Note: the PDK is modified. The flow below ran on IHP SG13G2 with a modified .lib file, in which the cells' delays, pin capacitances and power were randomly rescaled. The results are therefore not those of the original IHP SG13G2. The other PDK files (.lef, .gds, wire RC) are unchanged.

==> config.mk <==
export PLATFORM = ihp-sg13g2
export DESIGN_NAME = adder_result_buffer
export DESIGN_NICKNAME = d
export VERILOG_FILES = /design/src/rtl/adder_pkg.sv /design/src/rtl/sat_counter.sv /design/src/rtl/adder_result_buffer.sv
export SDC_FILE = /design/constraint.sdc
export NUM_CORES = 1
export LEC_CHECK = 0
export ABC_AREA = 1
export ABC_CLOCK_PERIOD_IN_PS = 1800
export CELL_PAD_IN_SITES_DETAIL_PLACEMENT = 1
export CELL_PAD_IN_SITES_GLOBAL_PLACEMENT = 1
export CORE_ASPECT_RATIO = 0.7
export CORE_UTILIZATION = 35
export CTS_BUF_LIST = sg13g2_buf_4 sg13g2_buf_8
export CTS_CLUSTER_DIAMETER = 50
export DETAILED_ROUTE_END_ITERATION = 8
export DONT_BUFFER_PORTS = 1
export GPL_ROUTABILITY_DRIVEN = 0
export GPL_TIMING_DRIVEN = 0
export HOLD_SLACK_MARGIN = 0.08
export LIB_FILES = /design/modified/sg13g2_stdcell_typ_1p20V_25C.lib
export PLACE_DENSITY_LB_ADDON = 0.1
export SKIP_CTS_REPAIR_TIMING = 1
export SLEW_MARGIN = 20
export SYNTH_ARGS = -nofsm -noshare
export SYNTH_HDL_FRONTEND = slang
export SYNTH_SLANG_ARGS = --single-unit
==> constraint.sdc <==
create_clock -name clk -period 1.8 [get_ports clk]
set_input_delay 0.18 -clock clk [delete_from_list [all_inputs] [get_ports clk]]
set_output_delay 0.18 -clock clk [all_outputs]
set_load 0.02 [all_outputs]
==> src/rtl/adder_pkg.sv <==
// rtl/adder_pkg.sv - adder result word type and flag consistency helper
package adder_pkg;

  localparam int NBITS = 8;

  typedef struct packed {
    logic signed [NBITS-1:0] s;
    logic                    n;
    logic                    z;
    logic                    p;
  } result_t;

  // True when any flag disagrees with the sum it travels with.
  function automatic logic flags_bad(result_t r);
    return (r.n != r.s[NBITS-1]) || (r.z != (r.s == '0)) || (r.p != ~r.s[0]);
  endfunction

endpackage

==> src/rtl/sat_counter.sv <==
// rtl/sat_counter.sv - saturating up-counter with synchronous clear
module sat_counter #(
  parameter int CNTW = 8
) (
  input  logic            clk,
  input  logic            reset,
  input  logic            clr,
  input  logic            inc,
  output logic [CNTW-1:0] q
);

  always_ff @(posedge clk) begin
    if (reset || clr) begin
      q <= '0;
    end else if (inc && (q != '1)) begin
      q <= q + 1'b1;
    end
  end

endmodule

==> src/rtl/adder_result_buffer.sv <==
// rtl/adder_result_buffer.sv - result FIFO with flag statistics and sticky consistency error
module adder_result_buffer
  import adder_pkg::*;
#(
  parameter int DEPTH = 4,
  parameter int CNTW  = 8
) (
  input  logic             clk,
  input  logic             reset,
  input  logic             in_valid,
  input  logic [NBITS-1:0] in_s,
  input  logic             in_n,
  input  logic             in_z,
  input  logic             in_p,
  output logic             in_ready,
  output logic             out_valid,
  output logic [NBITS-1:0] out_s,
  output logic             out_n,
  output logic             out_z,
  output logic             out_p,
  input  logic             out_ready,
  input  logic             clr_stats,
  output logic [CNTW-1:0]  cnt_neg,
  output logic [CNTW-1:0]  cnt_zero,
  output logic [CNTW-1:0]  cnt_even,
  output logic             err
);

  localparam int AW = $clog2(DEPTH);
  localparam logic [AW:0] FULL_CNT = (AW + 1)'(DEPTH);

  result_t       mem [DEPTH];
  result_t       in_word;
  result_t       head;
  logic [AW-1:0] wr_ptr;
  logic [AW-1:0] rd_ptr;
  logic [AW:0]   count;
  logic          push;
  logic          pop;
  logic          stat_en;

  assign in_word   = '{s: in_s, n: in_n, z: in_z, p: in_p};
  // Readiness comes from registered count only, so a same-cycle pop never frees a slot.
  assign in_ready  = !reset && (count != FULL_CNT);
  assign out_valid = (count != '0);
  assign push      = in_valid && in_ready;
  assign pop       = out_valid && out_ready;

  assign head  = mem[rd_ptr];
  assign out_s = head.s;
  assign out_n = head.n;
  assign out_z = head.z;
  assign out_p = head.p;

  always_ff @(posedge clk) begin
    if (push) begin
      mem[wr_ptr] <= in_word;
    end
  end

  always_ff @(posedge clk) begin
    if (reset) begin
      wr_ptr <= '0;
      rd_ptr <= '0;
      count  <= '0;
    end else begin
      if (push) wr_ptr <= wr_ptr + 1'b1;
      if (pop)  rd_ptr <= rd_ptr + 1'b1;
      if (push && !pop)      count <= count + 1'b1;
      else if (pop && !push) count <= count - 1'b1;
    end
  end

  // A word accepted during clr_stats is stored but neither counted nor checked.
  assign stat_en = push && !clr_stats;

  always_ff @(posedge clk) begin
    if (reset || clr_stats) begin
      err <= 1'b0;
    end else if (stat_en && flags_bad(in_word)) begin
      err <= 1'b1;
    end
  end

  sat_counter #(.CNTW(CNTW)) u_cnt_neg (
    .clk(clk), .reset(reset), .clr(clr_stats), .inc(stat_en && in_n), .q(cnt_neg)
  );

  sat_counter #(.CNTW(CNTW)) u_cnt_zero (
    .clk(clk), .reset(reset), .clr(clr_stats), .inc(stat_en && in_z), .q(cnt_zero)
  );

  sat_counter #(.CNTW(CNTW)) u_cnt_even (
    .clk(clk), .reset(reset), .clr(clr_stats), .inc(stat_en && in_p), .q(cnt_even)
  );

endmodule

==> ihp-sg13g2_excerpts/config.mk <==
# Excerpt of ihp-sg13g2/config.mk
# The design's config.mk overrides what is set with ?=.
export DONT_USE_CELLS += \
sg13g2_lgcp_1 \
sg13g2_sighold \
sg13g2_slgcp_1 \
sg13g2_dfrbp_2
export MIN_ROUTING_LAYER    ?= Metal2
export MAX_ROUTING_LAYER    ?= Metal5
==> ihp-sg13g2_excerpts/tech.lef <==
# Excerpt of ihp-sg13g2/lef/sg13g2_tech.lef
LAYER Metal2
  TYPE ROUTING ;
  DIRECTION VERTICAL ;
  PITCH 0.48 ;
  WIDTH 0.20 ;
END Metal2
LAYER Metal3
  TYPE ROUTING ;
  DIRECTION HORIZONTAL ;
  PITCH 0.42 ;
  WIDTH 0.20 ;
END Metal3
LAYER Metal4
  TYPE ROUTING ;
  DIRECTION VERTICAL ;
  PITCH 0.48 ;
  WIDTH 0.20 ;
END Metal4
LAYER Metal5
  TYPE ROUTING ;
  DIRECTION HORIZONTAL ;
  PITCH 0.42 ;
  WIDTH 0.20 ;
END Metal5
# Excerpt of ihp-sg13g2/lef/sg13g2_stdcell.lef
SITE CoreSite
  CLASS CORE ;
  SIZE 0.48 BY 3.78 ;
END CoreSite
==> ihp-sg13g2_excerpts/setRC.tcl <==
# Excerpt of ihp-sg13g2/setRC.tcl
# Resistance in kohm and capacitance in pF, per um of wire. Final timing uses extracted values instead.
set_layer_rc -layer Metal2 -resistance 2.53519E-03 -capacitance 1.69121E-04
set_layer_rc -layer Metal3 -resistance 1.54329E-03 -capacitance 1.82832E-04
set_layer_rc -layer Metal4 -resistance 6.31424E-04 -capacitance 1.66454E-04
set_layer_rc -layer Metal5 -resistance 6.84051E-04 -capacitance 8.57431E-05
set_wire_rc -signal -resistance 2.07259E-03 -capacitance 1.73072E-04
set_wire_rc -clock -resistance 2.48603E-03 -capacitance 1.44812E-04
==> ihp-sg13g2_excerpts/modified/cells.lib <==
/* modified .lib: these are not the original PDK's values */
/* An excerpt, not the whole library; the values are the modified ones that the flow read. Cells:
   for some kinds of gate, the type with the most instances after synthesis of run 1. Some cells of
   the worst setup path after layout of run 1 are included. Some of that path's arcs have their
   delay table, with only the index points near the path's slews and loads. The other tables are
   samples, cut to their first index points. Everything else is left out. */
/* /design/modified/sg13g2_stdcell_typ_1p20V_25C.lib (modified) */
library (sg13g2_stdcell_typ_1p20V_25C) {
  delay_model : table_lookup;
  capacitive_load_unit (1,pf);
  leakage_power_unit : "1pW";
  time_unit : "1ns";
  voltage_unit : "1V";
  nom_voltage : 1.2;
  power_lut_template (POWER_7x7ds1) {
    variable_1 : input_transition_time;
    variable_2 : total_output_net_capacitance;
  }
  lu_table_template (TIMING_DELAY_7x7ds1) {
    variable_1 : input_net_transition;
    variable_2 : total_output_net_capacitance;
  }
  power_lut_template (passive_POWER_7x1ds1) {
    variable_1 : input_transition_time;
  }
  cell (sg13g2_a21oi_1) {
    area : 9.072;
    cell_leakage_power : 76.6996;
    pin (Y) {
      direction : "output";
      function : "!((A1*A2)+B1)";
      timing () {
        related_pin : "A1";
        timing_sense : negative_unate;
        timing_type : combinational;
        cell_rise (TIMING_DELAY_7x7ds1) {
          index_1 ("0.0186, 0.0966");
          index_2 ("0.001, 0.0234, 0.039");
          values ( \
            "0.0656743, 0.250184, 0.37623", \
            "0.101707, 0.295627, 0.422267" \
          );
        }
      }
    }
    pin (A1) {
      direction : "input";
      capacitance : 0.00349615;
    }
    pin (A2) {
      direction : "input";
      capacitance : 0.00353741;
    }
    pin (B1) {
      direction : "input";
      capacitance : 0.00333882;
    }
  }
  cell (sg13g2_buf_16) {
    area : 45.36;
    pin (X) {
      direction : "output";
      function : "A";
      timing () {
        related_pin : "A";
        timing_sense : positive_unate;
        timing_type : combinational;
        cell_rise (TIMING_DELAY_7x7ds1) {
          index_1 ("0.0186, 0.0966, 0.174");
          index_2 ("0.001, 0.3744, 0.624");
          values ( \
            "0.0632456, 0.146834, 0.196623", \
            "0.105779, 0.190717, 0.240401", \
            "0.133369, 0.220585, 0.270049" \
          );
        }
      }
    }
    pin (A) {
      direction : "input";
      capacitance : 0.0167089;
    }
  }
  cell (sg13g2_buf_2) {
    area : 9.072;
    cell_leakage_power : 70.8025;
    pin (X) {
      direction : "output";
      function : "A";
    }
    pin (A) {
      direction : "input";
      capacitance : 0.00256687;
    }
  }
  cell (sg13g2_buf_8) {
    area : 23.5872;
    pin (X) {
      direction : "output";
      function : "A";
      timing () {
        related_pin : "A";
        timing_sense : positive_unate;
        timing_type : combinational;
        cell_rise (TIMING_DELAY_7x7ds1) {
          index_1 ("0.0186, 0.0966");
          index_2 ("0.001, 0.1872");
          values ( \
            "0.0631336, 0.145443", \
            "0.105857, 0.189495" \
          );
        }
      }
    }
    pin (A) {
      direction : "input";
      capacitance : 0.00839446;
    }
  }
  cell (sg13g2_dfrbpq_1) {
    area : 48.9888;
    cell_leakage_power : 229.732;
    pin (Q) {
      direction : "output";
      function : "IQ";
      timing () {
        related_pin : "CLK";
        timing_sense : non_unate;
        timing_type : rising_edge;
        cell_rise (TIMING_DELAY_7x7ds1) {
          index_1 ("0.0186, 0.0966");
          index_2 ("0.001, 0.0234");
          values ( \
            "0.251662, 0.356705", \
            "0.312152, 0.41812" \
          );
        }
      }
    }
    pin (CLK) {
      direction : "input";
      capacitance : 0.00249271;
      internal_power () {
        rise_power (passive_POWER_7x1ds1) {
          index_1 ("0.0186, 0.0966, 0.174");
          values ( \
            "0.0133666, 0.0128992, 0.0129311" \
          );
        }
      }
    }
    pin (D) {
      direction : "input";
      capacitance : 0.00127766;
    }
    pin (RESET_B) {
      direction : "input";
      capacitance : 0.00457799;
    }
    ff (IQ,IQN) {
      clear : "RESET_B'";
      clocked_on : "CLK";
      next_state : "D";
    }
  }
  cell (sg13g2_inv_1) {
    area : 5.4432;
    cell_leakage_power : 41.5821;
    pin (Y) {
      direction : "output";
      function : "!(A)";
      timing () {
        related_pin : "A";
        timing_sense : negative_unate;
        timing_type : combinational;
        cell_rise (TIMING_DELAY_7x7ds1) {
          index_1 ("0.0186, 0.0966");
          index_2 ("0.001, 0.0234, 0.039");
          values ( \
            "0.0298188, 0.123101, 0.185799", \
            "0.0577584, 0.1847, 0.249896" \
          );
        }
      }
    }
    pin (A) {
      direction : "input";
      capacitance : 0.00283878;
    }
  }
  cell (sg13g2_nand2_1) {
    area : 7.2576;
    cell_leakage_power : 35.7481;
    pin (Y) {
      direction : "output";
      function : "!(A*B)";
      timing () {
        related_pin : "A";
        timing_sense : negative_unate;
        timing_type : combinational;
        cell_rise (TIMING_DELAY_7x7ds1) {
          index_1 ("0.0186, 0.0966");
          index_2 ("0.001, 0.0234");
          values ( \
            "0.0268072, 0.102495", \
            "0.0515726, 0.152825" \
          );
        }
      }
      internal_power () {
        related_pin : "B";
        rise_power (POWER_7x7ds1) {
          index_1 ("0.0186, 0.0966");
          index_2 ("0.001, 0.0234, 0.039");
          values ( \
            "0.00400893, 0.00431215, 0.00426143", \
            "0.00369541, 0.00403238, 0.00404306" \
          );
        }
      }
    }
    pin (A) {
      direction : "input";
      capacitance : 0.0026262;
    }
    pin (B) {
      direction : "input";
      capacitance : 0.00271009;
    }
  }
  cell (sg13g2_nor2_1) {
    area : 7.2576;
    cell_leakage_power : 63.0219;
    pin (Y) {
      direction : "output";
      function : "!(A+B)";
      timing () {
        related_pin : "A";
        timing_sense : negative_unate;
        timing_type : combinational;
        cell_rise (TIMING_DELAY_7x7ds1) {
          index_1 ("0.0186, 0.0966");
          index_2 ("0.001, 0.0234");
          values ( \
            "0.0612439, 0.252459", \
            "0.0957915, 0.297898" \
          );
        }
      }
    }
    pin (A) {
      direction : "input";
      capacitance : 0.00273661;
    }
    pin (B) {
      direction : "input";
      capacitance : 0.00262715;
    }
  }
  cell (sg13g2_o21ai_1) {
    area : 9.072;
    cell_leakage_power : 56.988;
    pin (Y) {
      direction : "output";
      function : "!((A1+A2)*B1)";
      timing () {
        related_pin : "A1";
        timing_sense : negative_unate;
        timing_type : combinational;
        cell_rise (TIMING_DELAY_7x7ds1) {
          index_1 ("0.0966, 0.174");
          index_2 ("0.0234, 0.039");
          values ( \
            "0.465978, 0.661883", \
            "0.516452, 0.713074" \
          );
        }
      }
      timing () {
        related_pin : "A2";
        timing_sense : negative_unate;
        timing_type : combinational;
        cell_fall (TIMING_DELAY_7x7ds1) {
          index_1 ("0.0186, 0.0966, 0.174");
          index_2 ("0.001, 0.0234, 0.039");
          values ( \
            "0.0715668, 0.243285, 0.360105", \
            "0.113869, 0.307109, 0.425438", \
            "0.136994, 0.359727, 0.483665" \
          );
        }
      }
      internal_power () {
        related_pin : "B1";
        rise_power (POWER_7x7ds1) {
          index_1 ("0.0186, 0.0966");
          index_2 ("0.001, 0.0234, 0.039");
          values ( \
            "0.00329693, 0.00429672, 0.00428188", \
            "0.00299836, 0.00383723, 0.00391309" \
          );
        }
      }
    }
    pin (A1) {
      direction : "input";
      capacitance : 0.00354013;
    }
    pin (A2) {
      direction : "input";
      capacitance : 0.00350763;
    }
    pin (B1) {
      direction : "input";
      capacitance : 0.00337011;
    }
  }
  cell (sg13g2_or2_1) {
    area : 9.072;
    cell_leakage_power : 48.2559;
    pin (X) {
      direction : "output";
      function : "(A+B)";
      timing () {
        related_pin : "A";
        timing_sense : positive_unate;
        timing_type : combinational;
        cell_rise (TIMING_DELAY_7x7ds1) {
          index_1 ("0.0186, 0.0966");
          index_2 ("0.001, 0.0234, 0.039");
          values ( \
            "0.077786, 0.168831, 0.228768", \
            "0.129072, 0.220839, 0.280849" \
          );
        }
      }
    }
    pin (A) {
      direction : "input";
      capacitance : 0.00249344;
    }
    pin (B) {
      direction : "input";
      capacitance : 0.00232009;
    }
  }
  cell (sg13g2_tiehi) {
    area : 7.2576;
    cell_leakage_power : 26.1297;
    pin (L_HI) {
      direction : "output";
      function : "1";
    }
  }
  cell (sg13g2_xor2_1) {
    area : 14.5152;
    cell_leakage_power : 97.953;
    pin (X) {
      direction : "output";
      function : "(A^B)";
      timing () {
        related_pin : "A";
        timing_sense : non_unate;
        timing_type : combinational;
        cell_rise (TIMING_DELAY_7x7ds1) {
          index_1 ("0.0186, 0.0966");
          index_2 ("0.001, 0.0234");
          values ( \
            "0.0845657, 0.27456", \
            "0.125769, 0.322224" \
          );
        }
      }
    }
    pin (A) {
      direction : "input";
      capacitance : 0.00718159;
    }
    pin (B) {
      direction : "input";
      capacitance : 0.00641951;
    }
  }
}
(results with the modified .lib)
# Use of the excerpt's cells after synthesis of run 1
[synth_cell_usage]
columns = ["cell_type", "n", "area_um2"]
rows = [
  ["nand2_1", 169, 1226.5],
  ["dfrbpq_1", 78, 3821.1],
  ["o21ai_1", 78, 707.6],
  ["inv_1", 71, 386.5],
  ["nor2_1", 24, 174.2],
  ["buf_2", 11, 99.8],
  ["a21oi_1", 7, 63.5],
  ["xor2_1", 6, 87.1],
  ["or2_1", 1, 9.1],
  ["tiehi", 1, 7.3],
  ["other types (13)", 104, 1059.6],
  ["all cells", 550, 7642.3],
]

# Cell delays on the worst setup path of the routed design of run 1
# Extracted parasitics: loads include the wires, and delays are computed at the effective capacitance, not at the whole load.
[layout_launch]
path_type = "reg2out"
launch_clock_arrival_ns = 0.2644
[layout_arcs]
columns = ["cell_type", "arc", "edge_in_out", "wire_delay_in_ns", "input_transition_ns", "fanout", "output_load_pF", "arc_delay_ns"]
rows = [
  ["dfrbpq_1", "CLK->Q", "rise->rise", 0.0000, 0.0340, 1, 0.0098, 0.3051],
  ["buf_8", "A->X", "rise->rise", 0.0001, 0.0796, 7, 0.0623, 0.1233],
  ["buf_16", "A->X", "rise->rise", 0.0015, 0.0507, 2, 0.0254, 0.0862],
  ["buf_16", "A->X", "rise->rise", 0.0004, 0.0245, 8, 0.0608, 0.0793],
  ["o21ai_1", "A2->Y", "rise->fall", 0.0000, 0.0320, 1, 0.0075, 0.1295],
  ["o21ai_1", "A1->Y", "fall->rise", 0.0001, 0.1191, 1, 0.0307, 0.5719],
]
[layout_capture]
arrival_ns = 1.5628
required_ns = 1.6200
path_slack_ns = 0.0572

(results with the modified .lib)
==> run_results.csv, run 1 <==
group,metric,value,unit
status,outcome,"finished, violations left",
status,violations,"fanout limit",
floorplan,placementRows,32,
route,first_iter_violations,148,
worst_setup_path,critical_path_arrival,1.56,ns
worst_setup_path,worstPathRequired,1.62,ns
worst_setup_path,critPathCaptureType,"output port",
placement,dp_hpwl,13600,um
clock_tree,clock-sinks,78,
timing,period_needed,1.74,ns
placement,place_area,8340,um2
layout,drive_gt1_frac,0.145,
layout,num-nets-final,728,
clock_tree,clk_pin_slew,0.03,ns
route,viasPerCell,5.25,
worst_hold_path,holdPathStages,2,
worst_setup_path,critical_path_class,"reg2out",
floorplan,pin_count,54,
pwr,ir_drop,0.0127,V
worst_setup_path,cp-start-kind,"register",
timing,fanout_violations,1,
synthesis,yosysMostFrequentCell,"nand2_1",
timing,slew_headroom,0.763,
pwr,power_frac_comb,0.204,
clock_tree,cts_root_buf,"buf_8",
worst_hold_path,min_to,"mem[0][8]",
timing,fmax,574,MHz
grt,antenna_found_initial,0,
grt,globalRouteOverflowTotal,0,
worst_hold_path,worstHoldStart,"in_s[5]",
route,ant_nets,0,
clock_tree,cts.htree.levels,4,
floorplan,tap_cells,0,
synthesis,ys_ff_latch,78,
timing,hold_violations,0,
pwr,power,6.73,mW
timing,rsz0062_at_grt,"yes",
synthesis,synth_cells,550,
worst_setup_path,cp_slowest_stage_delay,0.57,ns
pwr,switching_power,1.12,mW
floorplan,die-area,33600,um2
pwr,pwr-share-clk,0.277,
worst_setup_path,critPathMaxFanout,8,
layout,syn2layout_area_growth,26.9,%
synthesis,ys_top_cells_by_count,"nand2_1 (169), dfrbpq_1 (78), o21ai_1 (78)",
worst_setup_path,cp_cell_sequence,"buf_8 -> buf_16 -> buf_16 -> o21ai_1 -> o21ai_1",
synthesis,synth_top_area_frac,0.500,
timing,drv_slew,0,
pwr,switching_share,0.166,
grt,grt_max_degree,17,
timing,timing.hold.ws,0.0889,ns
layout,antenna_cells,0,
timing,finalCritPeriodShare,0.968,
synthesis,synth_seq_area_share,0.500,
timing,skew,0.00412,ns
pwr,p_int,5.61,mW
synthesis,synth-main-ff-cell,"dfrbpq_1",
route,dr.pass1.iters,4,
clock_tree,cts_tree,"done",
floorplan,start_util,0.359,
flow_run,max_cap_viol_count,0,
layout,design_area,9700,um2
worst_setup_path,r2r_cells,11,
synthesis,yosys_warnings,1,
worst_hold_path,hold_class,"in2reg",
pwr,leakage,320,nW
worst_setup_path,r2r-end,"mem[2][9]",
grt,grt_pass1_vias,3888,
route,totalWireLength,18300,um
synthesis,ys_types,23,
timing,setup_viol,0,
worst_setup_path,ff2ff_setup_slack,0.08,ns
pwr,powerDensity,694,nW/um2
floorplan,die_w,212,um
grt,grt_pass1_wl,27100,um
floorplan,die_h,159,um
clock_tree,cts_made_buffers,17,
synthesis,synth_area_leader_cell,"dfrbpq_1",
route,via_count,3736,
worst_setup_path,cpMaxStageDelayCell,"o21ai_1",
pwr,seqPwrFrac,0.519,
synthesis,synth_area_per_cell,13.9,um2
synthesis,yosys-top-cells-area,"dfrbpq_1 (50%), nand2_1 (16%), o21ai_1 (9.3%), inv_1 (5.1%), nand3_1 (3.7%)",
floorplan,core_area,21300,um2
route,wire_per_inst,25.6,um
synthesis,syn_area,7640,um2
grt,gr-usage-all-layers,0.0729,
timing,worstMarginPinSlew,0.593,ns
clock_tree,clock_latency,0.27,ns
placement,io_buffers,0,
route,drcViolationCount,0,
worst_setup_path,regToRegStartpoint,"count[1]",
clock_tree,cts_buffer_depth,2,
[layout by cell type, fill, tap and decap left out, types with 6 or more instances in the layout]
| master | netlist | final |
|---|---|---|
| inv_1 | 71 | 73 |
| tiehi | 1 | 78 |
| nand3_1 | 31 | 31 |
| dfrbpq_1 | 78 | 59 |
| dlygate4sd3_1 | 0 | 6 |
| nor2_1 | 24 | 23 |
| nand2_2 | 5 | 9 |
| nand2b_1 | 7 | 7 |
| nand2_1 | 169 | 165 |
| buf_4 | 8 | 11 |
| buf_16 | 0 | 6 |
| o21ai_1 | 78 | 78 |
| dfrbpq_2 | 0 | 19 |
| buf_1 | 11 | 44 |
| nor2b_1 | 18 | 18 |
| xor2_1 | 6 | 6 |
| buf_2 | 11 | 14 |
| a21oi_1 | 7 | 7 |
| buf_8 | 0 | 32 |
[power by group through the flow]
stage          sequential (mW)  clock, mW  combinational [mW]
2_1_floorplan             3.48          0               0.739
3_3_place_gp              3.50          0               0.894
3_5_place_dp              3.52          0               0.952
4_1_cts                   3.49       1.90               0.956
5_1_grt                   3.52       1.97                1.48
6_report                  3.49       1.87                1.38
[final cells by class]
cell class,count,area [um2]
buffer,30,457
clock buffer,17,401
clock inverter,2,10.9
fill,1517,11600
inverter,73,401
multi-input combinational,368,3140
sequential,78,3860
tie,78,566
timing repair buffer,66,873
[metal layers]
layer | up-vias | routed length, um | track usage
Metal1 | 2019 | - | -
Metal2 | 1672 | 9650 | 0.170
Metal3 | 41 | 8390 | 0.126
Metal4 | 4 | 178 | 0
Metal5 | - | 47 | 0
[worst max path at each step]
| stage | end | from | slack [ns] | depth (start not counted) |
|---|---|---|---|---|
| after floorplan | u_cnt_zero.q[4] | u_cnt_zero.q[0] | 0.25 | 12 |
| after CTS | mem[2][3] | count[0] | -0.51 | 9 |
| final | out_p | register | 0.06 | 5 |
| after global placement | u_cnt_neg.q[4] | u_cnt_neg.q[0] | -0.08 | 10 |
| after global routing | mem[1][10] | count[1] | -0.05 | 10 |
| after detailed placement | mem[2][3] | count[0] | -0.49 | 9 |
[state kept, by name (all words and copies together), names as in the netlist, named ones only]
name	cells
u_cnt_zero.q	8
rd_ptr	2
mem	44
wr_ptr	2
count	3
u_cnt_neg.q	8
err	1
u_cnt_even.q	8
[cell families (layout without fill, tap and decap cells)]
kind of cell,count (synthesis),after routing,share of synthesized area
compound gates,85,85,0.101
simple gates,272,272,0.286
other cells,1,78,0.000950
buf+inv,103,188,0.0912
flops,78,78,0.500
xor+xnor,11,11,0.0209
[critical path, delay by kind of cell, from the launching register on]
| family | cells | cell delay [ns] |
|---|---|---|
| flops | 1 | 0.31 |
| compound gates | 2 | 0.70 |
| buf+inv | 3 | 0.29 |
[per-stage QoR]
step,TNS (ns),worst slack (ns),instances,utilization
4_1_cts,-21.04,-0.511,665,0.411
5_1_grt,-0.721,-0.0463,712,0.455
6_report,0,0.0572,712,0.455
3_5_place_dp,-16.45,-0.492,646,0.391
3_3_place_gp,-0.465,-0.0796,627,0.385
2_1_floorplan,0,0.248,627,-
Power figures use the tool's default switching activity.
==> run 2, diff against run 1 <==
- CTS_CLUSTER_DIAMETER: 50 -> 30
- SETUP_SLACK_MARGIN: default -> 0.3
(results with the modified .lib)
==> run 2 against run 1 <==
Net effect:
- the run still ends with fanout limit unresolved
- global-route usage about the same
- final cell count is 4.2% higher
- clock-buffer cell count unchanged
- cell area up 8.6%
- core utilization increased by 3.9 points
- sequential share of layout area shrank 3.1 points
- worst hold slack lost 0.012 ns
- combinational power increased by 9%
- first-iteration DRC count fell by 12%
- total power grew 2.7%
- critical path type is now reg2reg
- critical endpoint is now mem[3][9]
- highest routed layer is now Metal4
==> run_results.csv, run 2 (synthesized netlist as in run 1, its figures left out) <==
group,metric,value,unit
placement,post-place-ws,-0.482,ns
pwr,ir_drop,0.0102,V
clock_tree,clock-sinks,78,
timing,fmax,568,MHz
grt,antenna_found_initial,0,
clock_tree,clock_latency,0.27,ns
route,first_iter_violations,130,
pwr,switching_power,1.17,mW
timing,rsz0062_at_grt,"yes",
timing,period_needed,1.76,ns
status,violations,"fanout limit",
route,via_count,3817,
placement,io_buffers,0,
timing,setup_ws,0.0401,ns
route,dr.pass1.iters,4,
pwr,p_int,5.74,mW
layout,final_cell_mix,"nand2_1 (112), o21ai_1 (78), tiehi (78)",
pwr,powerDensity,656,nW/um2
route,totalWireLength,19300,um
clock_tree,clk_pin_slew,0.04,ns
floorplan,die_h,159,um
layout,largest_register_ffs,44,
layout,drive_gt1_frac,0.259,
status,outcome,"finished, violations left",
layout,syn2layout_area_growth,37.9,%
grt,grt_pass1_wl,27400,um
grt,grt_max_degree,17,
layout,top_register,"mem",
route,viasPerCell,5.14,
floorplan,core_area,21300,um2
pwr,pwr-share-clk,0.278,
timing,setup_viol,0,
floorplan,die_w,212,um
route,wire_per_inst,26.1,um
flow_run,max_cap_viol_count,0,
layout,design_area,10500,um2
pwr,switching_share,0.170,
worst_hold_path,hold_class,"in2reg",
timing,drv_slew,0,
pwr,seqPwrFrac,0.505,
floorplan,placementRows,32,
grt,globalRouteOverflowTotal,0,
floorplan,die-area,33600,um2
pwr,power_frac_comb,0.217,
worst_setup_path,cp-start-kind,"register",
timing,skew,0.00666,ns
placement,dp_hpwl,13600,um
floorplan,pin_count,54,
timing,hold_violations,0,
timing,finalCritPeriodShare,0.978,
floorplan,tap_cells,0,
clock_tree,cts_tree,"done",
worst_setup_path,critPathMaxFanout,8,
worst_setup_path,critPathCaptureType,"register",
route,drcViolationCount,0,
route,ant_nets,0,
pwr,leakage,302,nW
layout,num-nets-final,748,
timing,worstMarginPinSlew,0.543,ns
timing,fanout_violations,1,
floorplan,start_util,0.359,
timing,slew_headroom,0.784,
worst_setup_path,critical_path_class,"reg2reg",
grt,gr-usage-all-layers,0.0734,
clock_tree,cts_made_buffers,17,
grt,grt_pass1_vias,3903,
clock_tree,cts.htree.levels,4,
timing,fin_setup_tns,0,ns
layout,antenna_cells,0,
clock_tree,cts_root_buf,"buf_8",
worst_setup_path,worstPathRequired,1.84,ns
placement,place_area,8350,um2
clock_tree,cts_buffer_depth,2,
layout,final_common_cell,"nand2_1",
worst_setup_path,critical_path_arrival,1.80,ns
run 2: changes by cell type in the layout (fill, tap and decap cells not counted), sizes merged:
cell / delta
dlygate4sd3: +1
inv: +10
buf: +19
run 2: cell type report:
class	instances	area (um2)
Clock buffer	17	401
Fill cell	1510	10800
Inverter	73	430
Timing Repair Buffer	86	1290
Clock inverter	12	65.3
Tie cell	78	566
Buffer	30	544
Sequential cell	78	3860
Multi-Input combinational cell	368	3380
run 2: worst paths after layout:
path / end / from / cells after the start / slack [ns]
hold reg to reg: mem[1][6] / mem[1][6] / 2 / 0.48
setup / recovery: mem[3][9] / count[1] / 11 / 0.04
hold / removal: mem[0][8] / in_s[5] / 2 / 0.08
setup reg to reg: mem[3][9] / count[1] / 11 / 0.04
run 2: worst max-delay path, cell delays in order (launching register included):
cell	delay (ns)
dfrbpq_2	0.31
nor2_2	0.10
nand2_2	0.07
nand3_1	0.11
buf_4	0.13
buf_16	0.09
nor2_2	0.13
nand2_2	0.16
buf_8	0.13
buf_16	0.09
buf_1	0.08
o21ai_1	0.13
run 2: power groups by stage:
stage	Sequential, mW	Combinational (mW)	Clock, mW
after CTS	3.49	0.969	1.96
final	3.49	1.50	1.92
after detailed placement	3.52	0.964	0
after floorplan	3.48	0.739	0
after global placement	3.51	0.897	0
after global routing	3.51	1.62	2.04
run 2: metal layers:
layer / wire (um) / share of wire / GRT usage / vias up
Metal1: - / - / - / 2078
Metal2: 9970 / 0.52 / 0.162 / 1713
Metal3: 9230 / 0.48 / 0.134 / 26
Metal4: 136 / 0.0070 / 0 / 0
Metal5: 0 / 0 / 0 / -
run 2: per-stage QoR:
| step | std cells | hold slack (ns) | power, mW | utilization |
|---|---|---|---|---|
| global route | 742 | 0.0824 | 7.17 | 0.494 |
| floorplan | 627 | 0.262 | 4.22 | - |
| global placement | 627 | 0.268 | 4.40 | 0.385 |
| CTS | 675 | -0.0201 | 6.41 | 0.414 |
| detailed placement | 646 | 0.276 | 4.48 | 0.392 |
| finish | 742 | 0.0771 | 6.92 | 0.494 |
